The PDK used here is ASAP7 with modified .lib files: the timing, capacitance and power values were changed, while the .lef, .gds and wire RC files are unchanged. All results below are for the modified .lib, and differ from what the original PDK gives.

<file path="config.mk">
export PLATFORM = asap7
export DESIGN_NAME = arbitro_rr
export DESIGN_NICKNAME = d
export VERILOG_FILES = /design/src/rtl/arbitro_rr_pkg.sv /design/src/rtl/arbitro_rr_contador_espera.sv /design/src/rtl/arbitro_rr.sv
export SDC_FILE = /design/constraint.sdc
export NUM_CORES = 1
export LEC_CHECK = 0
export ABC_AREA = 1
export BUFFER_PORTS_ARGS = -buffer_cell BUFx3_ASAP7_75t_R
export CAP_MARGIN = 25
export CORE_MARGIN = 1
export CORE_UTILIZATION = 30
export CORNER = WC
export CTS_BUF_LIST = BUFx4_ASAP7_75t_R BUFx8_ASAP7_75t_R
export CTS_CLUSTER_SIZE = 12
export DETAILED_ROUTE_END_ITERATION = 10
export SYNTH_ARGS = -nofsm -noshare
export SYNTH_HDL_FRONTEND = slang
export SYNTH_SLANG_ARGS = --single-unit
export TNS_END_PERCENT = 30
export WC_NLDM_LIB_FILES = /design/modified/asap7sc7p5t_AO_RVT_SS_nldm_211120.lib /design/modified/asap7sc7p5t_INVBUF_RVT_SS_nldm_220122.lib /design/modified/asap7sc7p5t_OA_RVT_SS_nldm_211120.lib /design/modified/asap7sc7p5t_SIMPLE_RVT_SS_nldm_211120.lib /design/modified/asap7sc7p5t_SEQ_RVT_SS_nldm_220123.lib
</file>
<file path="constraint.sdc">
# times in ps, capacitances in fF
create_clock -name clk -period 630 [get_ports clk]
set_clock_uncertainty 15 [all_clocks]
set_input_delay 63 -clock clk [delete_from_list [all_inputs] [get_ports clk]]
set_output_delay 63 -clock clk [all_outputs]
set_load 5 [all_outputs]
</file>
<file path="src/rtl/arbitro_rr_pkg.sv">
// Shared router definitions: direction indices, arbiter defaults and
// the round-robin priority search helper used by the output-port arbiters.
package arbitro_rr_pkg;

  // Request-bit positions of each router direction
  typedef enum logic [2:0] {
    DIR_CORE     = 3'd0,
    DIR_DIREITA  = 3'd1,
    DIR_ESQUERDA = 3'd2,
    DIR_BAIXO    = 3'd3,
    DIR_CIMA     = 3'd4
  } dir_e;

  localparam int N_PORTAS_DEF   = 5;
  localparam int WAIT_W_DEF     = 4;
  localparam int STARVE_LIM_DEF = 8;

  // Widest requester vector the search helper handles
  localparam int MAX_PORTAS = 16;
  localparam int IDX_W      = 4;

  // Result of one priority search
  typedef struct packed {
    logic             found;
    logic [IDX_W-1:0] idx;
  } busca_t;

  // Walk ptr, ptr-1, ..., 0, n-1, ..., ptr+1 and return the first set
  // bit of mask. n and ptr are expected in range (ptr < n <= MAX_PORTAS).
  function automatic busca_t busca_prioridade(
    input logic [MAX_PORTAS-1:0] mask,
    input int                    n,
    input int                    ptr
  );
    busca_t r;
    int     pos;
    r   = '0;
    pos = 0;
    for (int k = 0; k < MAX_PORTAS; k++) begin
      if (k < n) begin
        if (ptr >= k) begin
          pos = ptr - k;
        end else begin
          pos = ptr + n - k;
        end
        if (!r.found && mask[pos[IDX_W-1:0]]) begin
          r.found = 1'b1;
          r.idx   = pos[IDX_W-1:0];
        end else begin
          r = r;
        end
      end else begin
        r = r;
      end
    end
    return r;
  endfunction

endpackage

</file>
<file path="src/rtl/arbitro_rr_contador_espera.sv">
// Per-requester wait counter with registered starvation flag.
// The counter saturates at all-ones so a long wait never wraps back
// to a small value and silently clears the flag.
module contador_espera
  import arbitro_rr_pkg::*;
#(
  parameter int WAIT_W     = WAIT_W_DEF,
  parameter int STARVE_LIM = STARVE_LIM_DEF
) (
  input  logic clk,
  input  logic rst,
  input  logic req,
  input  logic grant,
  output logic starve
);

  localparam logic [WAIT_W-1:0] CNT_MAX = {WAIT_W{1'b1}};
  localparam logic [WAIT_W-1:0] LIM     = WAIT_W'(STARVE_LIM);

  logic [WAIT_W-1:0] count;
  logic [WAIT_W-1:0] count_next;

  // Next wait count: clear on grant or idle, else saturating increment
  always_comb begin
    count_next = count;
    if (grant || !req) begin
      count_next = '0;
    end else if (count != CNT_MAX) begin
      count_next = count + WAIT_W'(1);
    end else begin
      count_next = count;
    end
  end

  // Counter and starvation flag registers, flag follows the updated count
  always_ff @(posedge clk) begin
    if (rst) begin
      count  <= '0;
      starve <= 1'b0;
    end else begin
      count  <= count_next;
      starve <= (count_next >= LIM);
    end
  end

endmodule

</file>
<file path="src/rtl/arbitro_rr.sv">
// Round-robin arbiter for one router output port with starvation override.
// Grant is combinational from req and registered state so a request that
// disappears is never granted on stale information.
module arbitro_rr
  import arbitro_rr_pkg::*;
#(
  parameter int N_PORTAS   = N_PORTAS_DEF,
  parameter int WAIT_W     = WAIT_W_DEF,
  parameter int STARVE_LIM = STARVE_LIM_DEF
) (
  input  logic                clk,
  input  logic                rst,
  input  logic [N_PORTAS-1:0] req,
  output logic [N_PORTAS-1:0] grant,
  output logic [N_PORTAS-1:0] starve,
  output logic                busy
);

  localparam int PTR_W = (N_PORTAS > 1) ? $clog2(N_PORTAS) : 1;
  localparam logic [PTR_W-1:0] PTR_RST = PTR_W'(N_PORTAS - 1);

  logic [PTR_W-1:0]      ptr;
  logic [PTR_W-1:0]      ptr_next;
  logic [MAX_PORTAS-1:0] mask_normal;
  logic [MAX_PORTAS-1:0] mask_fome;
  busca_t                res_normal;
  busca_t                res_fome;
  busca_t                sel;

  // Index just below idx in circular order; the winner drops to lowest priority
  function automatic logic [PTR_W-1:0] anterior(input logic [IDX_W-1:0] idx);
    logic [PTR_W-1:0] r;
    if (idx == {IDX_W{1'b0}}) begin
      r = PTR_RST;
    end else begin
      r = PTR_W'(idx - IDX_W'(1));
    end
    return r;
  endfunction

  // Both searches run every cycle; starving requesters win when present
  always_comb begin
    mask_normal = '0;
    mask_fome   = '0;
    grant       = '0;
    ptr_next    = ptr;
    mask_normal[N_PORTAS-1:0] = req;
    mask_fome[N_PORTAS-1:0]   = req & starve;
    res_normal = busca_prioridade(mask_normal, N_PORTAS, int'(ptr));
    res_fome   = busca_prioridade(mask_fome, N_PORTAS, int'(ptr));
    if (res_fome.found) begin
      sel = res_fome;
    end else begin
      sel = res_normal;
    end
    for (int i = 0; i < N_PORTAS; i++) begin
      grant[i] = sel.found && (sel.idx == IDX_W'(i));
    end
    if (sel.found) begin
      ptr_next = anterior(sel.idx);
    end else begin
      ptr_next = ptr;
    end
    busy = |grant;
  end

  // Rotation pointer; reset puts cima at the top of the search
  always_ff @(posedge clk) begin
    if (rst) begin
      ptr <= PTR_RST;
    end else begin
      ptr <= ptr_next;
    end
  end

  // One wait counter / starvation flag per requester
  for (genvar i = 0; i < N_PORTAS; i++) begin : g_cnt
    contador_espera #(
      .WAIT_W     (WAIT_W),
      .STARVE_LIM (STARVE_LIM)
    ) u_cnt (
      .clk    (clk),
      .rst    (rst),
      .req    (req[i]),
      .grant  (grant[i]),
      .starve (starve[i])
    );
  end

endmodule

</file>
<file path="asap7_excerpts/config.mk">
# Excerpt of asap7/config.mk
# The design's config.mk overrides what is set with ?=.
export DONT_USE_CELLS          = *x1p*_ASAP7* *xp*_ASAP7*
export DONT_USE_CELLS          += SDF* ICG*
export IO_PLACER_H             ?= M4
export IO_PLACER_V             ?= M5
export PLACE_DENSITY ?= 0.60
export MIN_ROUTING_LAYER       ?= M2
export MIN_CLK_ROUTING_LAYER   ?= M4
export MAX_ROUTING_LAYER       ?= M7
</file>
<file path="asap7_excerpts/tech.lef">
# Excerpt of asap7/lef/asap7_tech_1x_201209.lef
LAYER M1
  TYPE ROUTING ;
  DIRECTION VERTICAL ;
  PITCH 0.036 ;
  WIDTH 0.018 ;
END M1
LAYER M2
  TYPE ROUTING ;
  DIRECTION HORIZONTAL ;
  WIDTH 0.018 ;
  PITCH 0.045 0.036 ;
END M2
LAYER M3
  TYPE ROUTING ;
  DIRECTION VERTICAL ;
  PITCH 0.036 ;
  WIDTH 0.018 ;
END M3
LAYER M4
  TYPE ROUTING ;
  DIRECTION HORIZONTAL ;
  PITCH 0.048 ;
  WIDTH 0.024 ;
END M4
LAYER M5
  TYPE ROUTING ;
  DIRECTION VERTICAL ;
  PITCH 0.048 ;
  WIDTH 0.024 ;
END M5
LAYER M6
  TYPE ROUTING ;
  DIRECTION HORIZONTAL ;
  PITCH 0.064 ;
  WIDTH 0.032 ;
END M6
LAYER M7
  TYPE ROUTING ;
  DIRECTION VERTICAL ;
  PITCH 0.064 ;
  WIDTH 0.032 ;
  TYPE ROUTING ;
  DIRECTION VERTICAL ;
END M7
# Excerpt of asap7/lef/asap7sc7p5t_28_R_1x_220121a.lef
SITE asap7sc7p5t
  CLASS CORE ;
  SIZE 0.054 BY 0.270 ;
END asap7sc7p5t
</file>
<file path="asap7_excerpts/setRC.tcl">
# Excerpt of asap7/setRC.tcl
# Resistance in kohm and capacitance in fF, per um of wire. Final timing uses extracted values instead.
set_layer_rc -layer M2 -resistance 4.62311E-02 -capacitance 1.84542E-01
set_layer_rc -layer M3 -resistance 3.63251E-02 -capacitance 1.53955E-01
set_layer_rc -layer M4 -resistance 2.03083E-02 -capacitance 1.89434E-01
set_layer_rc -layer M5 -resistance 1.93005E-02 -capacitance 1.71593E-01
set_layer_rc -layer M6 -resistance 1.18619E-02 -capacitance 1.76146E-01
set_layer_rc -layer M7 -resistance 1.25311E-02 -capacitance 1.47030E-01
set_wire_rc -signal -resistance 3.23151E-02 -capacitance 1.73323E-01
set_wire_rc -clock -resistance 5.13971E-02 -capacitance 1.44549E-01
</file>
<file path="asap7_excerpts/modified/cells.lib">
/* Modified .lib (not the original ASAP7 values) */
/* Excerpt of the modified library that the flow read. It holds, for a selection of cell families,
   the type with the most instances after synthesis of run 1. Some cells of the worst setup path
   after layout of run 1 are included. Delay tables are given for some arcs of that path, cut to the
   rows and columns near its slews and loads. Where several tables fit an arc's edges, the slowest
   sets its delay; tables that set no delay on this path are left out. The other tables are samples,
   cut to their first index points. All files have the units and conditions of the first. Everything
   else is left out. */
/* /design/modified/asap7sc7p5t_AO_RVT_SS_nldm_211120.lib (modified) */
library (asap7sc7p5t_AO_RVT_SS_nldm_211120) {
  delay_model : table_lookup;
  capacitive_load_unit (1,ff);
  leakage_power_unit : "1pW";
  time_unit : "1ps";
  voltage_unit : "1V";
  input_threshold_pct_fall : 50;
  input_threshold_pct_rise : 50;
  nom_voltage : 0.63;
  output_threshold_pct_fall : 50;
  output_threshold_pct_rise : 50;
  slew_lower_threshold_pct_fall : 10;
  slew_lower_threshold_pct_rise : 10;
  slew_upper_threshold_pct_fall : 90;
  slew_upper_threshold_pct_rise : 90;
  lu_table_template (delay_template_7x7_x1) {
    variable_1 : input_net_transition;
    variable_2 : total_output_net_capacitance;
  }
  power_lut_template (power_template_7x7_x1) {
    variable_1 : input_transition_time;
    variable_2 : total_output_net_capacitance;
  }
  cell (AOI21x1_ASAP7_75t_R) {
    area : 0.11664;
    leakage_power () {
      value : 1338.49;
    }
    pin (Y) {
      direction : output;
      function : "(!A1 * !B) + (!A2 * !B)";
      max_capacitance : 23.04;
      timing () {
        related_pin : "B";
        timing_sense : negative_unate;
        timing_type : combinational;
        when : "(A1 * !A2)";
        cell_rise (delay_template_7x7_x1) {
          index_1 ("20, 40, 80, 160");
          index_2 ("1.44, 2.88");
          values ( \
            "14.5141, 20.1038", \
            "18.2143, 23.8717", \
            "23.2176, 30.7171", \
            "29.383, 39.5092" \
          );
        }
      }
      internal_power () {
        related_pin : "B";
        when : "(!A1 * !A2)";
        rise_power (power_template_7x7_x1) {
          index_1 ("5, 10");
          index_2 ("0.36, 0.72");
          values ( \
            "0.206672, 0.209202", \
            "0.20311, 0.204452" \
          );
        }
      }
    }
    pin (A1) {
      direction : input;
      capacitance : 1.20446;
      rise_capacitance : 1.19435;
      fall_capacitance : 1.20446;
    }
    pin (A2) {
      direction : input;
      capacitance : 1.03586;
      rise_capacitance : 1.03586;
      fall_capacitance : 1.03323;
    }
    pin (B) {
      direction : input;
      capacitance : 1.24763;
      rise_capacitance : 1.24763;
      fall_capacitance : 1.24516;
    }
  }
}
/* /design/modified/asap7sc7p5t_INVBUF_RVT_SS_nldm_220122.lib (modified) */
library (asap7sc7p5t_INVBUF_RVT_SS_nldm_211120) {
  lu_table_template (delay_template_7x7_x1) {
    variable_1 : input_net_transition;
    variable_2 : total_output_net_capacitance;
  }
  cell (BUFx2_ASAP7_75t_R) {
    area : 0.0729;
    leakage_power () {
      value : 1376.71;
    }
    pin (Y) {
      direction : output;
      function : "A";
      max_capacitance : 92.16;
    }
    pin (A) {
      direction : input;
      capacitance : 0.572345;
      rise_capacitance : 0.572345;
      fall_capacitance : 0.572204;
    }
  }
  cell (BUFx3_ASAP7_75t_R) {
    area : 0.08748;
    pin (Y) {
      direction : output;
      function : "A";
      max_capacitance : 92.16;
      timing () {
        related_pin : "A";
        timing_sense : positive_unate;
        timing_type : combinational;
        cell_fall (delay_template_7x7_x1) {
          index_1 ("10, 20");
          index_2 ("1.44, 2.88, 5.76");
          values ( \
            "15.5949, 17.5929, 20.9207", \
            "17.751, 19.751, 23.0869" \
          );
        }
      }
    }
    pin (A) {
      direction : input;
      capacitance : 0.664109;
      rise_capacitance : 0.664051;
      fall_capacitance : 0.664109;
    }
  }
  cell (INVx1_ASAP7_75t_R) {
    area : 0.04374;
    leakage_power () {
      value : 516.225;
    }
    pin (Y) {
      direction : output;
      function : "!A";
      max_capacitance : 46.08;
    }
    pin (A) {
      direction : input;
      capacitance : 0.613492;
      rise_capacitance : 0.613492;
      fall_capacitance : 0.612799;
    }
  }
  cell (INVx2_ASAP7_75t_R) {
    area : 0.05832;
    pin (Y) {
      direction : output;
      function : "!A";
      max_capacitance : 92.16;
      timing () {
        related_pin : "A";
        timing_sense : negative_unate;
        timing_type : combinational;
        cell_fall (delay_template_7x7_x1) {
          index_1 ("40, 80");
          index_2 ("1.44, 2.88, 5.76, 11.52");
          values ( \
            "13.1572, 17.5811, 24.2628, 35.0574", \
            "17.7613, 24.0478, 33.346, 46.8483" \
          );
        }
      }
    }
    pin (A) {
      direction : input;
      capacitance : 1.17592;
      rise_capacitance : 1.17592;
      fall_capacitance : 1.17411;
    }
  }
}
/* /design/modified/asap7sc7p5t_OA_RVT_SS_nldm_211120.lib (modified) */
library (asap7sc7p5t_OA_RVT_SS_nldm_211120) {
  lu_table_template (delay_template_7x7_x1) {
    variable_1 : input_net_transition;
    variable_2 : total_output_net_capacitance;
  }
  cell (OAI21x1_ASAP7_75t_R) {
    area : 0.11664;
    leakage_power () {
      value : 1928.3;
    }
    pin (Y) {
      direction : output;
      function : "(!A1 * !A2) + (!B)";
      max_capacitance : 46.08;
      timing () {
        related_pin : "A1";
        timing_sense : negative_unate;
        timing_type : combinational;
        cell_rise (delay_template_7x7_x1) {
          index_1 ("5, 10");
          index_2 ("0.72, 1.44, 2.88");
          values ( \
            "10.2762, 13.456, 19.718", \
            "11.2356, 14.4003, 20.7073" \
          );
        }
      }
    }
    pin (A1) {
      direction : input;
      capacitance : 1.37784;
      rise_capacitance : 1.37784;
      fall_capacitance : 1.36476;
    }
    pin (A2) {
      direction : input;
      capacitance : 1.17165;
      rise_capacitance : 1.17165;
      fall_capacitance : 1.16915;
    }
    pin (B) {
      direction : input;
      capacitance : 1.56453;
      rise_capacitance : 1.5633;
      fall_capacitance : 1.56453;
    }
  }
}
/* /design/modified/asap7sc7p5t_SIMPLE_RVT_SS_nldm_211120.lib (modified) */
library (asap7sc7p5t_SIMPLE_RVT_SS_nldm_211120) {
  lu_table_template (delay_template_7x7_x1) {
    variable_1 : input_net_transition;
    variable_2 : total_output_net_capacitance;
  }
  power_lut_template (power_template_7x7_x1) {
    variable_1 : input_transition_time;
    variable_2 : total_output_net_capacitance;
  }
  cell (AND2x2_ASAP7_75t_R) {
    area : 0.08748;
    leakage_power () {
      value : 2597.23;
    }
    pin (Y) {
      direction : output;
      function : "(A * B)";
      max_capacitance : 92.16;
      timing () {
        related_pin : "A";
        timing_sense : positive_unate;
        timing_type : combinational;
        cell_rise (delay_template_7x7_x1) {
          index_1 ("5, 10");
          index_2 ("1.44, 2.88, 5.76");
          values ( \
            "26.6317, 31.9717, 41.3769", \
            "27.9737, 33.3111, 42.7229" \
          );
        }
      }
    }
    pin (A) {
      direction : input;
      capacitance : 0.501196;
      rise_capacitance : 0.501196;
      fall_capacitance : 0.489612;
    }
    pin (B) {
      direction : input;
      capacitance : 0.549235;
      rise_capacitance : 0.548675;
      fall_capacitance : 0.549235;
    }
  }
  cell (NAND2x1_ASAP7_75t_R) {
    area : 0.08748;
    leakage_power () {
      value : 887.313;
    }
    pin (Y) {
      direction : output;
      function : "(!A) + (!B)";
      max_capacitance : 46.08;
      timing () {
        related_pin : "B";
        timing_sense : negative_unate;
        timing_type : combinational;
        cell_fall (delay_template_7x7_x1) {
          index_1 ("20, 40, 80, 160");
          index_2 ("2.88, 5.76, 11.52");
          values ( \
            "14.4403, 22.1593, 37.5312", \
            "18.661, 26.5543, 41.778", \
            "24.6661, 34.5598, 50.3105", \
            "32.3875, 46.14, 66.415" \
          );
        }
      }
      internal_power () {
        related_pin : "B";
        rise_power (power_template_7x7_x1) {
          index_1 ("5, 10, 20");
          index_2 ("0.72, 1.44, 2.88");
          values ( \
            "0.0913521, 0.0942094, 0.096288", \
            "0.0876002, 0.091178, 0.093656", \
            "0.0846868, 0.0866167, 0.0902293" \
          );
        }
      }
    }
    pin (A) {
      direction : input;
      capacitance : 1.24861;
      rise_capacitance : 1.24861;
      fall_capacitance : 1.20477;
    }
    pin (B) {
      direction : input;
      capacitance : 1.248;
      rise_capacitance : 1.24788;
      fall_capacitance : 1.248;
    }
  }
  cell (NOR2x1_ASAP7_75t_R) {
    area : 0.08748;
    leakage_power () {
      value : 987.347;
    }
    pin (Y) {
      direction : output;
      function : "(!A * !B)";
      max_capacitance : 46.08;
    }
    pin (A) {
      direction : input;
      capacitance : 0.940205;
      rise_capacitance : 0.913092;
      fall_capacitance : 0.940205;
    }
    pin (B) {
      direction : input;
      capacitance : 0.955654;
      rise_capacitance : 0.955654;
      fall_capacitance : 0.953931;
    }
  }
  cell (NOR2x2_ASAP7_75t_R) {
    area : 0.1458;
    pin (Y) {
      direction : output;
      function : "(!A * !B)";
      max_capacitance : 92.16;
      timing () {
        related_pin : "A";
        timing_sense : negative_unate;
        timing_type : combinational;
        cell_rise (delay_template_7x7_x1) {
          index_1 ("20, 40, 80");
          index_2 ("5.76, 11.52");
          values ( \
            "32.5455, 51.1238", \
            "37.7749, 56.3361", \
            "46.0168, 66.6961" \
          );
        }
      }
      timing () {
        related_pin : "B";
        timing_sense : negative_unate;
        timing_type : combinational;
        cell_fall (delay_template_7x7_x1) {
          index_1 ("40, 80, 160");
          index_2 ("2.88, 5.76, 11.52");
          values ( \
            "26.2504, 34.4402, 48.6667", \
            "35.7164, 47.0287, 64.0998", \
            "49.1902, 65.0052, 88.6087" \
          );
        }
      }
    }
    pin (A) {
      direction : input;
      capacitance : 1.81013;
      rise_capacitance : 1.75854;
      fall_capacitance : 1.81013;
    }
    pin (B) {
      direction : input;
      capacitance : 1.92722;
      rise_capacitance : 1.92722;
      fall_capacitance : 1.9247;
    }
  }
  cell (OR3x1_ASAP7_75t_R) {
    area : 0.08748;
    leakage_power () {
      value : 1526.21;
    }
    pin (Y) {
      direction : output;
      function : "(A) + (B) + (C)";
      max_capacitance : 46.08;
      timing () {
        related_pin : "A";
        timing_sense : positive_unate;
        timing_type : combinational;
        cell_rise (delay_template_7x7_x1) {
          index_1 ("5, 10");
          index_2 ("0.72, 1.44, 2.88");
          values ( \
            "16.1707, 20.2673, 28.1172", \
            "17.6366, 21.7534, 29.6403" \
          );
        }
      }
    }
    pin (A) {
      direction : input;
      capacitance : 0.510736;
      rise_capacitance : 0.510736;
      fall_capacitance : 0.510048;
    }
    pin (B) {
      direction : input;
      capacitance : 0.47514;
      rise_capacitance : 0.469007;
      fall_capacitance : 0.47514;
    }
    pin (C) {
      direction : input;
      capacitance : 0.475624;
      rise_capacitance : 0.467316;
      fall_capacitance : 0.475624;
    }
  }
  cell (XNOR2x2_ASAP7_75t_R) {
    area : 0.16038;
    leakage_power () {
      value : 2033.58;
    }
    pin (Y) {
      direction : output;
      function : "(A * B) + (!A * !B)";
      max_capacitance : 92.16;
      timing () {
        related_pin : "A";
        timing_sense : positive_unate;
        timing_type : combinational;
        when : "B";
        cell_rise (delay_template_7x7_x1) {
          index_1 ("5, 10");
          index_2 ("1.44, 2.88");
          values ( \
            "27.7143, 32.829", \
            "28.8644, 33.9809" \
          );
        }
      }
    }
    pin (A) {
      direction : input;
      capacitance : 1.10067;
      rise_capacitance : 1.09968;
      fall_capacitance : 1.10067;
    }
    pin (B) {
      direction : input;
      capacitance : 1.04773;
      rise_capacitance : 1.04773;
      fall_capacitance : 0.943851;
    }
  }
}
/* /design/modified/asap7sc7p5t_SEQ_RVT_SS_nldm_220123.lib (modified) */
library (asap7sc7p5t_SEQ_RVT_SS_nldm_220123) {
  lu_table_template (delay_template_7x7) {
    variable_1 : input_net_transition;
    variable_2 : total_output_net_capacitance;
  }
  power_lut_template (passive_power_template_7x1) {
    variable_1 : input_transition_time;
  }
  cell (DFFHQNx1_ASAP7_75t_R) {
    area : 0.2916;
    leakage_power () {
      value : 2613.04;
    }
    pin (QN) {
      direction : output;
      function : "IQN";
      max_capacitance : 46.08;
    }
    pin (CLK) {
      direction : input;
      capacitance : 0.607428;
      rise_capacitance : 0.607331;
      fall_capacitance : 0.607428;
      internal_power () {
        when : "(!D * !QN)";
        fall_power (passive_power_template_7x1) {
          index_1 ("5, 10");
          values ( \
            "0.356529, 0.354867" \
          );
        }
      }
    }
    pin (D) {
      direction : input;
      capacitance : 0.713627;
      rise_capacitance : 0.713627;
      fall_capacitance : 0.705374;
    }
    ff (IQN,IQNN) {
      clocked_on : "CLK";
      next_state : "!D";
    }
  }
  cell (DFFHQNx2_ASAP7_75t_R) {
    area : 0.30618;
    pin (QN) {
      direction : output;
      function : "IQN";
      max_capacitance : 92.16;
      timing () {
        related_pin : "CLK";
        timing_sense : non_unate;
        timing_type : rising_edge;
        cell_fall (delay_template_7x7) {
          index_1 ("20, 40, 80");
          index_2 ("11.52, 23.04");
          values ( \
            "80.2929, 99.7119", \
            "84.2949, 103.719", \
            "90.4858, 109.911" \
          );
        }
      }
    }
    pin (CLK) {
      direction : input;
      capacitance : 0.609511;
      rise_capacitance : 0.609511;
      fall_capacitance : 0.607375;
    }
    pin (D) {
      direction : input;
      capacitance : 0.714109;
      rise_capacitance : 0.714109;
      fall_capacitance : 0.705926;
    }
    ff (IQN,IQNN) {
      clocked_on : "CLK";
      next_state : "!D";
    }
  }
}
</file>
# results with the modified .lib
== Yosys cells after proc, flatten, opt, wreduce, memory -nomap -nowiden ==
Index checks and enable logic that the tools add are counted.

* Register bits after elaboration: 28
* Bits of input ports: 7

* Add/subtract/negate cells: 15
* Order comparisons: 14
* Eq/ne operators: 9
* Multiplexer cells: 46
* Bitwise logic cells: 1
* Reductions and logical operators: 33

{| class="wikitable"
|+ Operator list
! cell !! count
|-
| two-way mux 4 bit || 14
|-
| two-way mux 5 bit || 11
|-
| binary-select mux 1 bit (select 4 bit) || 8
|-
| adder 4 x 1 -> 4 bit (second input constant) || 5
|-
| greater-or-equal comparator 4 bit (second input constant) || 5
|-
| less-than comparator 4 x 5 -> 1 bit (second input constant) || 4
|-
| inequality test 4 bit (second input constant) || 5
|-
| logical AND 1 bit || 13
|-
| zero test 1 bit || 13
|-
| two-way mux 1 bit || 10
|-
| == test 4 x 2 -> 1 bit (second input constant) || 2
|-
| subtractor 3 x 2 -> 4 bit (second input constant) || 2
|-
| subtractor 4 x 2 -> 4 bit (second input constant) || 2
|-
| binary-select mux 1 bit (select 3 bit) || 2
|-
| greater-or-equal comparator 3 x 2 -> 1 bit (second input constant) || 2
|-
| AND 5 bit || 1
|-
| logical OR 1 bit || 5
|-
| less-than comparator 3 x 5 -> 1 bit (second input constant) || 1
|-
| OR reduction 5 bit || 1
|-
| adder 3 x 3 -> 4 bit (second input constant) || 1
|-
| == test 4 x 1 -> 1 bit (second input constant) || 1
|-
| == test 4 x 3 -> 1 bit (second input constant) || 1
|-
| zero test 4 bit || 1
|-
| subtractor 3 x 1 -> 4 bit (second input constant) || 1
|-
| 7 further kinds || 7
|}

== Longest topological paths before layout ==
Gate-level depths: netlist of run 1.

* Depth after elaboration: 22
* Gate-level depth with buffers: 18

== Hierarchy ==
From an unflattened synthesis of run 1, not the netlist that was laid out.

* Cell total of the unflattened synthesis: 378
* Area total of the unflattened synthesis: 43.667 µm²

{| class="wikitable"
|+ Modules (own cells, without submodules)
! module !! times used !! cells each !! area each (µm²)
|-
| arbitro_rr || 1 || 263 || 28.285
|-
| contador_espera || 5 || 23 || 3.076
|}

== Worst setup path after synthesis of run 1 ==
OpenSTA, ideal clock, no wires.

* Kind: register to output
* From: reg ptr[0]
* To: out grant[0]
* Arrival: 443.1 ps
* Setup slack: 108.9 ps
* Stages on the path, launching flop included: 16
* Path buffers: 2
* Cell sequence: DFFHQNx1 BUFx12f NOR2x1 AOI21x1 INVx2 NAND2x1 AOI21x1 AO21x2 AOI211x1 NAND2x1 INVx1 AOI21x1 NAND2x1 INVx2 AND2x2 BUFx2

* Word-level cells in the longest chain between the ends: 19
* Elaborated cells between the ends (all ways): 66
* Classes of those cells: add/sub: 9; order compare: 4; mux: 35; reduce/logical: 18

{| class="wikitable"
|+ Ends and longest elaborated chain
! element !! line !! text
|-
| start, declared || arbitro_rr.sv:22 || <nowiki>logic [PTR_W-1:0] ptr;</nowiki>
|-
| start signal, assigned || arbitro_rr.sv:72 || <nowiki>ptr <= ptr_next;</nowiki>
|-
| adder 3 x 3 -> 4 bit || arbitro_rr_pkg.sv:44 || <nowiki>pos = ptr + n - k;</nowiki>
|-
| subtractor 4 x 1 -> 4 bit || arbitro_rr_pkg.sv:44 ||
|-
| two-way mux 4 bit || arbitro_rr_pkg.sv:41 || <nowiki>if (ptr >= k) begin</nowiki>
|-
| binary-select mux 1 bit (select 4 bit) || arbitro_rr_pkg.sv:46 || <nowiki>if (!r.found && mask[pos[IDX_W-1:0]]) begin</nowiki>
|-
| two-way mux 1 bit (implied by the code) || arbitro_rr_pkg.sv:46 ||
|-
| logical AND 1 bit || arbitro_rr_pkg.sv:46 ||
|-
| two-way mux 5 bit || arbitro_rr_pkg.sv:46 ||
|-
| zero test 1 bit || arbitro_rr_pkg.sv:46 ||
|-
| [... 3 more ...] || n/a ||
|-
| logical AND 1 bit || arbitro_rr_pkg.sv:46 ||
|-
| two-way mux 5 bit || arbitro_rr_pkg.sv:46 ||
|-
| zero test 1 bit || arbitro_rr_pkg.sv:46 ||
|-
| logical AND 1 bit || arbitro_rr_pkg.sv:46 ||
|-
| two-way mux 5 bit || arbitro_rr_pkg.sv:46 ||
|-
| two-way mux 5 bit * || arbitro_rr.sv:51 || <nowiki>if (res_fome.found) begin</nowiki>
|-
| zero test 4 bit || arbitro_rr.sv:57 || <nowiki>grant[i] = sel.found && (sel.idx == IDX_W'(i));</nowiki>
|-
| logical AND 1 bit * || arbitro_rr.sv:57 ||
|-
| end, declared || arbitro_rr.sv:14 || <nowiki>output logic [N_PORTAS-1:0] grant,</nowiki>
|}

Every way passes the cells marked *; elsewhere a longest branch is shown, timed or not. The select of a mux whose other input is x is not followed.

== Worst setup path in the final report of run 1 ==
* From: reg ptr[1]
* To: out grant[3]

* Word-level cells in the longest chain between the ends: 19
* Elaborated cells between the ends (all ways): 66
* Classes of those cells: add/sub: 9; order compare: 4; eq/ne: 1; mux: 35; reduce/logical: 17

{| class="wikitable"
|+ Ends and longest elaborated chain
! element !! line
|-
| adder 3 x 3 -> 4 bit || arbitro_rr_pkg.sv:44
|-
| subtractor 4 x 1 -> 4 bit || arbitro_rr_pkg.sv:44
|-
| two-way mux 4 bit || arbitro_rr_pkg.sv:41
|-
| binary-select mux 1 bit (select 4 bit) || arbitro_rr_pkg.sv:46
|-
| two-way mux 1 bit (implied by the code) || arbitro_rr_pkg.sv:46
|-
| logical AND 1 bit || arbitro_rr_pkg.sv:46
|-
| two-way mux 5 bit || arbitro_rr_pkg.sv:46
|-
| zero test 1 bit || arbitro_rr_pkg.sv:46
|-
| [... 3 more ...] || n/a
|-
| logical AND 1 bit || arbitro_rr_pkg.sv:46
|-
| two-way mux 5 bit || arbitro_rr_pkg.sv:46
|-
| zero test 1 bit || arbitro_rr_pkg.sv:46
|-
| logical AND 1 bit || arbitro_rr_pkg.sv:46
|-
| two-way mux 5 bit || arbitro_rr_pkg.sv:46
|-
| two-way mux 5 bit * || arbitro_rr.sv:51
|-
| == test 4 x 2 -> 1 bit || arbitro_rr.sv:57
|-
| logical AND 1 bit * || arbitro_rr.sv:57
|}

Marks and branches as above.

== Cells and area after synthesis of run 1, for the excerpt's cell types ==
{| class="wikitable"
|+ Cells by type
! library cell !! count !! total area (µm²)
|-
| NAND2x1 || 66 || 5.774
|-
| INVx1 || 60 || 2.624
|-
| AOI21x1 || 46 || 5.365
|-
| DFFHQNx1 || 23 || 6.707
|-
| NOR2x1 || 16 || 1.400
|-
| OAI21x1 || 14 || 1.633
|-
| BUFx2 || 14 || 1.021
|-
| AND2x2 || 12 || 1.050
|-
| OR3x1 || 9 || 0.787
|-
| INVx2 || 9 || 0.525
|-
| XNOR2x2 || 4 || 0.642
|-
| NOR2x2 || 3 || 0.437
|-
| BUFx3 || 3 || 0.262
|-
| types not in the excerpt (14) || 91 || 11.343
|-
| total || 370 || 39.570
|}

== Slew, load and delay along the final worst setup path of run 1 ==
Loads are pin plus wire capacitance. Wire resistance can move a delay away from a plain table lookup.

* Kind: register to output
* Clock arrival at the launching flip-flop: 44.9 ps

{| class="wikitable"
|+ Arc by arc
! library cell !! timing arc !! edges !! wire delay to the input (ps) !! input transition (ps) !! fanout !! load capacitance (fF) !! arc delay (ps) !! arrival at the output (ps)
|-
| DFFHQNx2 || CLK->QN || rise->fall || 0.0 || 25.9 || 10 || 14.50 || 85.0 || 130.0
|-
| INVx2 || A->Y || fall->rise || 4.0 || 66.5 || 4 || 4.86 || 31.2 || 165.2
|-
| NAND2x1 || B->Y || rise->fall || 0.3 || 40.4 || 4 || 3.73 || 20.9 || 186.4
|-
| AOI21x1 || A2->Y || fall->rise || 0.2 || 27.2 || 7 || 10.18 || 48.0 || 234.6
|-
| NOR2x2 || B->Y || rise->fall || 1.0 || 95.4 || 4 || 4.48 || 44.8 || 280.3
|-
| AOI21x1 || B->Y || fall->rise || 0.6 || 48.1 || 2 || 1.98 || 21.4 || 302.3
|-
| INVx1 || A->Y || rise->fall || 0.2 || 27.3 || 1 || 1.22 || 14.0 || 316.4
|-
| NAND2x1 || A->Y || fall->rise || 0.0 || 14.7 || 1 || 0.96 || 12.2 || 328.7
|-
| AOI211x1 || A1->Y || rise->fall || 0.1 || 14.8 || 5 || 6.75 || 44.8 || 373.6
|-
| NAND3x1 || A->Y || fall->rise || 1.4 || 88.2 || 1 || 1.30 || 25.5 || 400.5
|-
| AOI21x1 || A1->Y || rise->fall || 0.1 || 27.8 || 2 || 3.09 || 17.4 || 417.9
|-
| NOR2x2 || A->Y || fall->rise || 0.3 || 23.4 || 6 || 7.33 || 37.8 || 456.1
|-
| INVx2 || A->Y || rise->fall || 1.4 || 61.9 || 5 || 5.57 || 28.3 || 485.8
|-
| NAND2x1 || B->Y || fall->rise || 0.3 || 32.8 || 2 || 1.98 || 18.5 || 504.6
|-
| INVx1 || A->Y || rise->fall || 0.1 || 24.9 || 1 || 0.72 || 11.1 || 515.8
|-
| BUFx3 || A->Y || fall->fall || 0.0 || 10.7 || 1 || 5.17 || 20.1 || 536.0
|}

* Arrival: 536.5 ps
* Required time: 552.0 ps
* Setup slack: 15.5 ps

# results with the modified .lib
==> summary.txt, run 1 <==
Seq/Total Area, Yosys: 16.9%
Iter 0 DRT Violations: 68
Total power draw: 455 uW
Clock slew at reported path FFs: 26 ps
WL per Instance: 1.72 um
Grt total ovfl: 0
Unique cell type count in the Yosys netlist: 27
Via density: 6.20
Number of diodes: 0
Final routed DRC violation total: 0
Peak VDD IR: 2.54 mV
Crit path time final: 614 ps
H-tree levels: 1
Synth Cell Area: 39.6 um2
Final #Nets: 390
Setup violators final: 0
Vias in the first global route: 2803
Die X: 13.5 um
Synthesized flop and latch total: 23
Primary FF master, synth: DFFHQNx1
WP data required: 552 ps
Gr usage total: 5.60%
Synth-to-Final Area Change: 8.70%
Critical path launch point type: register
Num CTS Buffers: 3
Max Cap Viol: 0
Worst Hold Class: input pin to register
Largest net degree at the start of global routing: 23
DP HPWL: 673 um
Mapped Nets: 377
Synth top area cells: DFFHQNx1 17%, NAND2x1 15%, AOI21x1 14%, AO21x1 7.7%, AOI211x1 7.1%
Final worst path period share: 97.5%
Synth top area share: 16.9%
CTS tree: done
Synth warnings: 1
Slew HR: 63.3%
Final Max Slew Viols: 0
Total I/O pin count: 18
Async SR Flop Fraction: 0%
Critical path arrival: 536 ps
Final Hold Violating Endpoints: 0
WS Path Type: register to output pin
Pleak: 382 nW
Mean Syn Cell Area: 0.107 um2
Share of layout cells above drive strength 1: 22.0%
First-pass GRT wire length: 1.32 mm
Core Box Area: 130 um2
ANT nets after route: 0
CP endpoint kind: output pin
Fin cells: 466
DRT Pass-1 Iters: 3
Post-Synthesis Cells: 370
Root Buffer: BUFx4
Post-Route WL: 803 um
Vias post-DR: 2888
Status: finished clean
Initial Util: 30.5%
Placed Cells incl. Taps: 457
Hold-fix buffers, CTS: 0
Critical Path Fanout Max: 10
Clock Tree Buf Depth: 2
Worst skew pair latency: 47 ps
Rows: 42
Max frequency: 1630 MHz
Port bufs: 17
Die Span Y: 13.5 um
Die area: 182 um2
Pwr per Cell Area: 10600 nW/um2
Least-Margin Pin Slew: 117 ps
RSZ-0062 raised after global routing: true
CTS sink cnt: 23
GPL Wtd Cong: 0.584
Area leader, netlist: DFFHQNx1
[cell type report]
cell class	count	area (um2)
tap	84	2.45
sequential	23	6.72
clock inverter	1	0.0437
multi-input combinational	256	27.8
clock buffer	3	0.306
inverter	71	3.34
fill	632	86.8
timing repair buffer	28	2.39
[cells in the final DEF, fill, tap and decap left out, types with 10 or more instances in the layout]
master,n
NAND2x1,66
INVx1,60
AOI21x1,46
AO21x1,35
DFFHQNx1,22
BUFx3,19
AOI211x1,16
NOR2x1,15
OAI21x1,14
NAND3x1,13
AND2x2,12
INVx2,10
[registers in the layout (all words and copies together) (netlist names)]
name and flops:
g_cnt.u_cnt.starve 1, g_cnt.u_cnt.count 19, ptr 3
[worst max-delay path, stage by stage, from the launching register on]
cell and delay [ps]:
DFFHQNx2 85, INVx2 31, NAND2x1 21, AOI21x1 48, NOR2x2 45, AOI21x1 21
INVx1 14, NAND2x1 12, AOI211x1 45, NAND3x1 26, AOI21x1 17, NOR2x2 38
INVx2 28, NAND2x1 19, INVx1 11, BUFx3 20
[cells by family (layout without fill, tap and decap cells)]
family / count (synthesis) / in the layout / share of synthesized area [%]
AND/OR/NAND/NOR: 127 / 127 / 31.4
XOR/XNOR: 5 / 5 / 2.03
buffers and inverters: 91 / 103 / 13.0
flip-flops: 23 / 23 / 16.9
AO/OA/AOI/OAI: 124 / 124 / 36.6
[layer usage]
| metal | vias to the layer above | track usage (%) | wire length [um] |
|---|---|---|---|
| M2 | 1567 | 12.5 | 313 |
| M6 | 0 | 0 | 0 |
| M3 | 103 | 12.7 | 434 |
| M4 | 10 | 0.684 | 46 |
| M7 | - | 0 | 0 |
| M5 | 0 | 0.831 | 10 |
| M1 | 1208 | - | - |
[synthesized netlist by cell type, types with 2 or more instances]
cell type	count
NAND2x1	66
BUFx6f	2
OR2x2	4
AOI21x1	46
INVx1	60
INVx2	9
NOR2x1	16
BUFx2	14
DFFHQNx1	23
BUFx3	3
AND2x2	12
NOR2x2	3
INVx4	2
OR3x1	9
OAI21x1	14
NAND2x2	3
AO31x2	2
XNOR2x2	4
NAND3x1	13
AOI211x1	16
OA21x2	9
AO21x1	35
[final timing paths]
| check | start | end | slack (ps) | cells past startpoint |
|---|---|---|---|---|
| worst min-delay path | rst | ptr[0]$_SDFFE_PP0P_ | 34 | 2 |
| worst max register to register | ptr[1]$_SDFFE_PP0P_ | g_cnt[2].u_cnt.count[3]$_SDFF_PP0_ | 138 | 13 |
| worst min register to register | g_cnt[0].u_cnt.count[3]$_SDFF_PP0_ | g_cnt[0].u_cnt.count[2]$_SDFF_PP0_ | 44 | 2 |
| worst max-delay path | ptr[1]$_SDFFE_PP0P_ | grant[3] | 16 | 15 |
[power by group]
group	switching, mW	leakage [nW]	internal [mW]
Sequential	0.00978	50.5	0.0371
Combinational	0.273	328	0.116
Clock	0.0126	3.87	0.00644
Total	0.295	382	0.160
[metrics by stage]
step / util, % / setup TNS [ps] / hold WS, ps / cell area (um2) / worst slack (ps)
after global routing: 33.1 / -6.09 / 36.2 / 43.0 / -6.09
after global placement: 32.4 / 0 / 44.9 / 42.1 / 36.0
final: 33.1 / 0 / 33.6 / 43.0 / 15.5
after floorplan: - / 0 / 42.0 / 39.6 / 109
after detailed placement: 32.4 / 0 / 44.7 / 42.1 / 34.5
after CTS: 32.8 / 0 / 33.5 / 42.5 / 1.41
[what timing repair did]
| action | CTS | global route |
|---|---|---|
| endpoints found under the setup margin | 2 | 3 |
| pin swaps | 1 | 2 |
| gates resized for setup | 1 | 2 |
| setup buffers | 1 | 4 |
| gates cloned | 0 | 0 |
| hold endpoints to repair | 0 | 0 |
Note: power is estimated with default switching activity, not from simulation.
==> inputs of run 2 (changes only) <==
BUFFER_PORTS_ARGS = default   (was -buffer_cell BUFx3_ASAP7_75t_R)
DONT_BUFFER_PORTS = 1   (was default)
# results with the modified .lib
==> run 2 against run 1 <==
- fmax rose by 1.3%
- critical path type unchanged
- critical path depth rose by 1
- via count fell by 1.2%
- final area fell by 2.6%
- cell count fell by 3.0%
- non-clock buffer count fell by 14
- first-iteration DRC count fell by 71%
- largest power group unchanged
- highest routed layer unchanged
- routed wire length fell by 2.9%
==> summary.txt, run 2 (synthesis gave the netlist of run 1 again) <==
Critical path launch point type: register
# fillers: 605 (-4.3%)
Regs by FF count: g_cnt.u_cnt.count x19, ptr x3, g_cnt.u_cnt.starve x1
Critical R2R Capture: g_cnt[2].u_cnt.count[2]$_SDFF_PP0_
Total I/O pin count: 18 (unchanged)
Hold_sp: rst
Max Cap Viol: 0 (unchanged)
Reg2reg path depth: 16 (+3)
Sw power: 289 uW (-2.0%)
Grt total ovfl: 0 (unchanged)
Gr usage total: 5.35% (-0.25 points)
Final #Nets: 376 (-3.6%)
Vias in the first global route: 2632 (-6.1%)
Max frequency: 1650 MHz (+1.3%)
Status: finished clean
Rows: 42 (unchanged)
Final setup TNS: 0 ps (unchanged)
Initial Util: 30.5% (unchanged)
Hold EP: ptr[2]$_SDFFE_PP1P_
M2 Resource Use GR: 12.0% (-0.47 points)
DP HPWL: 660 um (-1.9%)
Worst skew pair latency: 48 ps (about the same)
Largest net degree at the start of global routing: 19 (-17%)
Die X: 13.5 um (unchanged)
Most used cell, CP: NAND2x1
Setup violators final: 0 (unchanged)
Slowest-stage cell, CP: DFFHQNx2
Clock slew at reported path FFs: 28 ps (+2 ps)
Clk pwr share: 4.4% (+0.2 points)
Critical path, cell by cell: INVx1 > BUFx2 > NAND2x1 > NAND2x2 > INVx2 > NAND2x1 > OA21x2 > OA21x2 > AO21x1 > INVx1 > NAND2x1 > INVx1 > AOI21x1 > NAND2x1 > INVx2 > AND2x2
Worst path max stage delay: 72 ps (-13 ps)
Iter 0 DRT Violations: 20 (-71%)
CTS sink cnt: 23 (unchanged)
Post-Route WL: 780 um (-2.9%)
Via density: 6.31 (+1.8%)
Crit path launch: ptr[0]$_SDFFE_PP0P_
Core Box Area: 130 um2 (unchanged)
Synth-to-Final Area Change: 5.86%
Int Power: 149 uW (-6.8%)
RSZ-0062 raised after global routing: false
GRT busiest layer: M2
WS Path Type: register to output pin
Num CTS Buffers: 3 (unchanged)
Design area: 41.9 um2 (-2.6%)
ANT nets after route: 0 (unchanged)
Final worst path period share: 96.3% (-1.2 points)
Commonest non-fill, non-tap cell in the layout: NAND2x1
Pleak: 360 nW (-5.7%)
Root Buffer: BUFx4
Final Hold Violating Endpoints: 0 (unchanged)
Port bufs: 0 (-17)
Most flops, register: g_cnt.u_cnt.count
DRT Pass-1 Iters: 4 (+1)
Worst Hold Class: input pin to register
Reg power frac: 10.8% (+0.5 points)
Reg2Reg Setup Slack: 135 ps (-3 ps)
Clock Tree Buf Depth: 2 (unchanged)
Vias post-DR: 2853 (-1.2%)
GR Util M4: 0.905% (+0.22 points)
Logic pwr share: 84.8% (-0.7 points)
Pwr per Cell Area: 10500 nW/um2 (-1.1%)
Multi-input gate area: 27.8 um2 (+0.21%)
Slew HR: 60.9% (-2.4 points)
Critical Path Fanout Max: 10 (unchanged)
Crit-path leading delay family: simple AND/OR/NAND/NOR gates
Final routed DRC violation total: 0 (unchanged)
WP data required: 552 ps (about the same)
Die Span Y: 13.5 um (unchanged)
Number of diodes: 0 (unchanged)
M3 Resource Use GR: 11.6% (-1.1 points)
Placement Cell Area: 40.9 um2 (-2.8%)
GPL Wtd Cong: 0.614 (+5.2%)
CP endpoint kind: output pin
Reg2reg start: ptr[0]$_SDFFE_PP0P_
Least-Margin Pin Slew: 125 ps (+7.84 ps)
Share of layout cells above drive strength 1: 19.6% (-2.4 points)
Critical path arrival: 529 ps (-8 ps)
Buf/Inv on CP: 6 (+1)
Final Max Slew Viols: 0 (unchanged)
Cells on Worst Hold Path: 2 (unchanged)
H-tree levels: 1 (unchanged)
Most frequent cells in the layout: 66 x NAND2x1, 59 x INVx1, 46 x AOI21x1
CTS tree: done
Die area: 182 um2 (unchanged)
FF/Latch Area: 6.72 um2 (unchanged)
First-pass GRT wire length: 1.26 mm (-4.8%)
Hold_ws: 2.45 ps (-31.1 ps)
Largest register FFs: 19 (unchanged)
Switching Fraction: 65.9% (+1.1 points)
Peak VDD IR: 3.84 mV (+51%)
WL per Instance: 1.73 um (+0.14%)
Crit path time final: 607 ps (-7.67 ps)
[run 2: cell type report]
class,count,area share [%]
Multi-Input combinational cell,256,66.4
Tap cell,84,5.85
Clock buffer,3,0.731
Sequential cell,23,16.0
Inverter,71,7.97
Clock inverter,1,0.174
Timing Repair Buffer,14,2.82
[run 2: how the worst max path moves through the flow]
stage	end	slack, ps	cells after the start
after floorplan	grant[0]	109	15
after global placement	grant[0]	56	13
after detailed placement	grant[0]	56	13
after CTS	grant[0]	4	13
after global routing	grant[3]	1	15
final	grant[0]	23	16
[run 2: power groups by stage]
stage / combinational [mW] / sequential (mW) / clock [mW]
6_report: 0.372 / 0.0472 / 0.0194
5_1_grt: 0.390 / 0.0478 / 0.0206
4_1_cts: 0.364 / 0.0470 / 0.0198
3_5_place_dp: 0.363 / 0.0479 / 0
3_3_place_gp: 0.363 / 0.0477 / 0
2_1_floorplan: 0.344 / 0.0434 / 0
[run 2: routing by layer]
metal	wire (um)	share of wire [%]	vias to the layer above
M3	402	52	133
M6	0	0	0
M2	297	38	1527
M5	18	2.3	0
M4	61	7.8	13
M1	-	-	1180
M7	0	0	-
[run 2: stage by stage]
step	power [mW]	instances	util (%)	worst slack (ps)
after floorplan	0.387	370	-	109
after global placement	0.411	443	31.5	56.3
after detailed placement	0.411	443	31.5	56.4
after CTS	0.431	448	31.9	4.43
after global routing	0.459	452	32.3	1.08
final	0.438	452	32.3	23.2
[run 2: worst reg2reg max path: cells and delay by family (launching register included)]
kind | cells | stage delay, ps
AOI/OAI and AO/OA | 5 | 123
buffers and inverters | 6 | 154
DFF | 1 | 72
and+or+nand+nor | 5 | 121
[run 2: what timing repair did]
action,in CTS,in global routing
resized for setup,0,4
setup endpoints to repair,0,2
hold buffers,1,0
setup buffers,0,4
endpoints found under the hold margin,5,0
==> inputs of run 3 (changes only) <==
CELL_PAD_IN_SITES_DETAIL_PLACEMENT = 0   (was default)
CELL_PAD_IN_SITES_GLOBAL_PLACEMENT = 1   (was default)
PLACE_DENSITY_LB_ADDON = 0.1   (was default)
# results with the modified .lib
==> run 3 against run 2 <==
- clock power up 12%
- first-iteration DRC count increased by 25%
- non-clock buffer count up 5
- largest power group unchanged
==> summary.txt, run 3 (synthesis gave the netlist of run 1 again) <==
Status: finished clean
Critical Path Fanout Max: 8 (-2)
Most frequent cells in the layout: 66 x NAND2x1, 58 x INVx1, 46 x AOI21x1
Num CTS Buffers: 3 (unchanged)
Hold_ws: 1.34 ps (-1.11 ps)
Hold EP: ptr[2]$_SDFFE_PP1P_
Final core utilization: 32.6% (+0.33 points)
# fillers: 665 (+9.9%)
WS Path Type: register to output pin
Reg power frac: 10.4% (-0.4 points)
Most flops, register: g_cnt.u_cnt.count
Pleak: 365 nW (+1.4%)
Crit path launch: ptr[1]$_SDFFE_PP0P_
Design area: 42.3 um2 (+1.0%)
Cells on Worst Hold Path: 2 (unchanged)
H-tree levels: 1 (unchanged)
Number of diodes: 0 (unchanged)
Port bufs: 0 (unchanged)
DRT Pass-1 Iters: 3 (-1)
Switching Fraction: 65.8% (-0.17 points)
ANT nets after route: 0 (unchanged)
Die Span Y: 13.5 um (unchanged)
WL per Instance: 2.02 um (+17%)
Regs by FF count: g_cnt.u_cnt.count x19, ptr x3, g_cnt.u_cnt.starve x1
Total I/O pin count: 18 (unchanged)
Vias post-DR: 2893 (+1.4%)
Synth-to-Final Area Change: 6.93%
Post-Route WL: 921 um (+18%)
Largest net degree at the start of global routing: 19 (unchanged)
Hold_sp: rst
Die area: 182 um2 (unchanged)
CTS sink cnt: 23 (unchanged)
Final worst path period share: 94.9% (-1.4 points)
Slew HR: 58.8% (-2.1 points)
Commonest non-fill, non-tap cell in the layout: NAND2x1
Worst skew pair latency: 49 ps (about the same)
Share of layout cells above drive strength 1: 21.2% (+1.6 points)
CTS tree: done
Core Box Area: 130 um2 (unchanged)
Reg2reg path depth: 15 (-1)
Final #Nets: 381 (+1.3%)
Final setup TNS: 0 ps (unchanged)
CP endpoint kind: output pin
Least-Margin Pin Slew: 132 ps (+6.67 ps)
Placement Cell Area: 41.1 um2 (+0.53%)
Reg2Reg Setup Slack: 147 ps (+12 ps)
Clk pwr share: 4.8% (+0.4 points)
Final routed DRC violation total: 0 (unchanged)
WP data required: 552 ps (about the same)
Gr usage total: 6.38% (+1.0 points)
Pwr per Cell Area: 10700 nW/um2 (+2.6%)
Max Cap Viol: 0 (unchanged)
Via density: 6.33 (+0.29%)
Max frequency: 1670 MHz (+1.5%)
RSZ-0062 raised after global routing: false
Post-route setup slack: 31.9 ps (+8.73 ps)
Worst Hold Class: input pin to register
Setup violators final: 0 (unchanged)
Die X: 13.5 um (unchanged)
Iter 0 DRT Violations: 25 (+25%)
Int Power: 155 uW (+4.1%)
Peak VDD IR: 3.33 mV (-13%)
Critical R2R Capture: g_cnt[4].u_cnt.count[0]$_SDFF_PP0_
Vias in the first global route: 2699 (+2.5%)
Critical path launch point type: register
Reg2reg start: ptr[2]$_SDFFE_PP1P_
DP HPWL: 765 um (+16%)
Logic pwr share: 84.8% (about the same)
Critical path arrival: 520 ps (-9 ps)
Clock slew at reported path FFs: 29 ps (about the same)
Root Buffer: BUFx4
Final Max Slew Viols: 0 (unchanged)
First-pass GRT wire length: 1.43 mm (+14%)
Clock Tree Buf Depth: 2 (unchanged)
Final Hold Violating Endpoints: 0 (unchanged)
Initial Util: 30.5% (unchanged)
Sw power: 299 uW (+3.4%)
Grt total ovfl: 0 (unchanged)
Rows: 42 (unchanged)
Crit path time final: 598 ps (-8.73 ps)
Largest register FFs: 19 (unchanged)
Setup slack after placement: 59.9 ps (+3.48 ps)
GPL Wtd Cong: 0.573 (-6.7%)
[run 3: worst max-delay path by stage]
stage | endpoint | slack (ps)
after floorplan | grant[0] | 109
after global placement | grant[3] | 56
after detailed placement | grant[3] | 60
after CTS | grant[3] | 5
after global routing | grant[3] | 3
final | grant[3] | 32
[run 3: per-stage QoR]
| stage | instances | power (mW) |
|---|---|---|
| floorplan | 370 | 0.387 |
| global placement | 446 | 0.425 |
| detailed placement | 446 | 0.423 |
| CTS | 451 | 0.445 |
| global route | 457 | 0.476 |
| finish | 457 | 0.454 |
[run 3: routing by layer]
layer,vias up,wire [um],track usage [%]
M7,-,0,0
M6,0,0,0
M5,0,21,1.32
M4,18,37,1.26
M3,86,469,13.4
M2,1599,393,14.8
M1,1190,-,-
[run 3: layout make-up]
type / count / area (um2) / area share [%]
sequential: 23 / 6.74 / 15.9
tap: 84 / 2.45 / 5.79
clock inverter: 1 / 0.102 / 0.241
clock buffer: 3 / 0.306 / 0.724
timing repair buffer: 19 / 1.55 / 3.65
multi-input combinational: 256 / 27.8 / 65.7
inverter: 71 / 3.35 / 7.93
[run 3: repair_timing]
| item | in CTS | in global routing |
|---|---|---|
| hold buffers | 1 | 0 |
| gates resized for setup | 0 | 6 |
| setup buffers | 0 | 6 |
| hold endpoints to repair | 5 | 0 |
| setup endpoints to repair | 0 | 2 |
[run 3: critical path: stages, from the launching register on]
cell and delay (ps):
DFFHQNx2 79, INVx2 29, NAND2x1 15, INVx1 43
NOR2x2 45, AOI21x1 21, INVx1 14, NAND2x1 13
AOI211x1 46, NAND3x1 25, AOI21x1 17, NOR2x2 40
INVx2 28, NAND2x1 18, INVx1 14, BUFx6f 17
[run 3: power by group through the flow]
stage          combinational [mW]  sequential [mW]  clock [mW]
4_1_cts                     0.376           0.0467      0.0221
3_3_place_gp                0.378           0.0478           0
2_1_floorplan               0.344           0.0434           0
5_1_grt                     0.405           0.0479      0.0231
3_5_place_dp                0.375           0.0479           0
6_report                    0.385           0.0471      0.0218
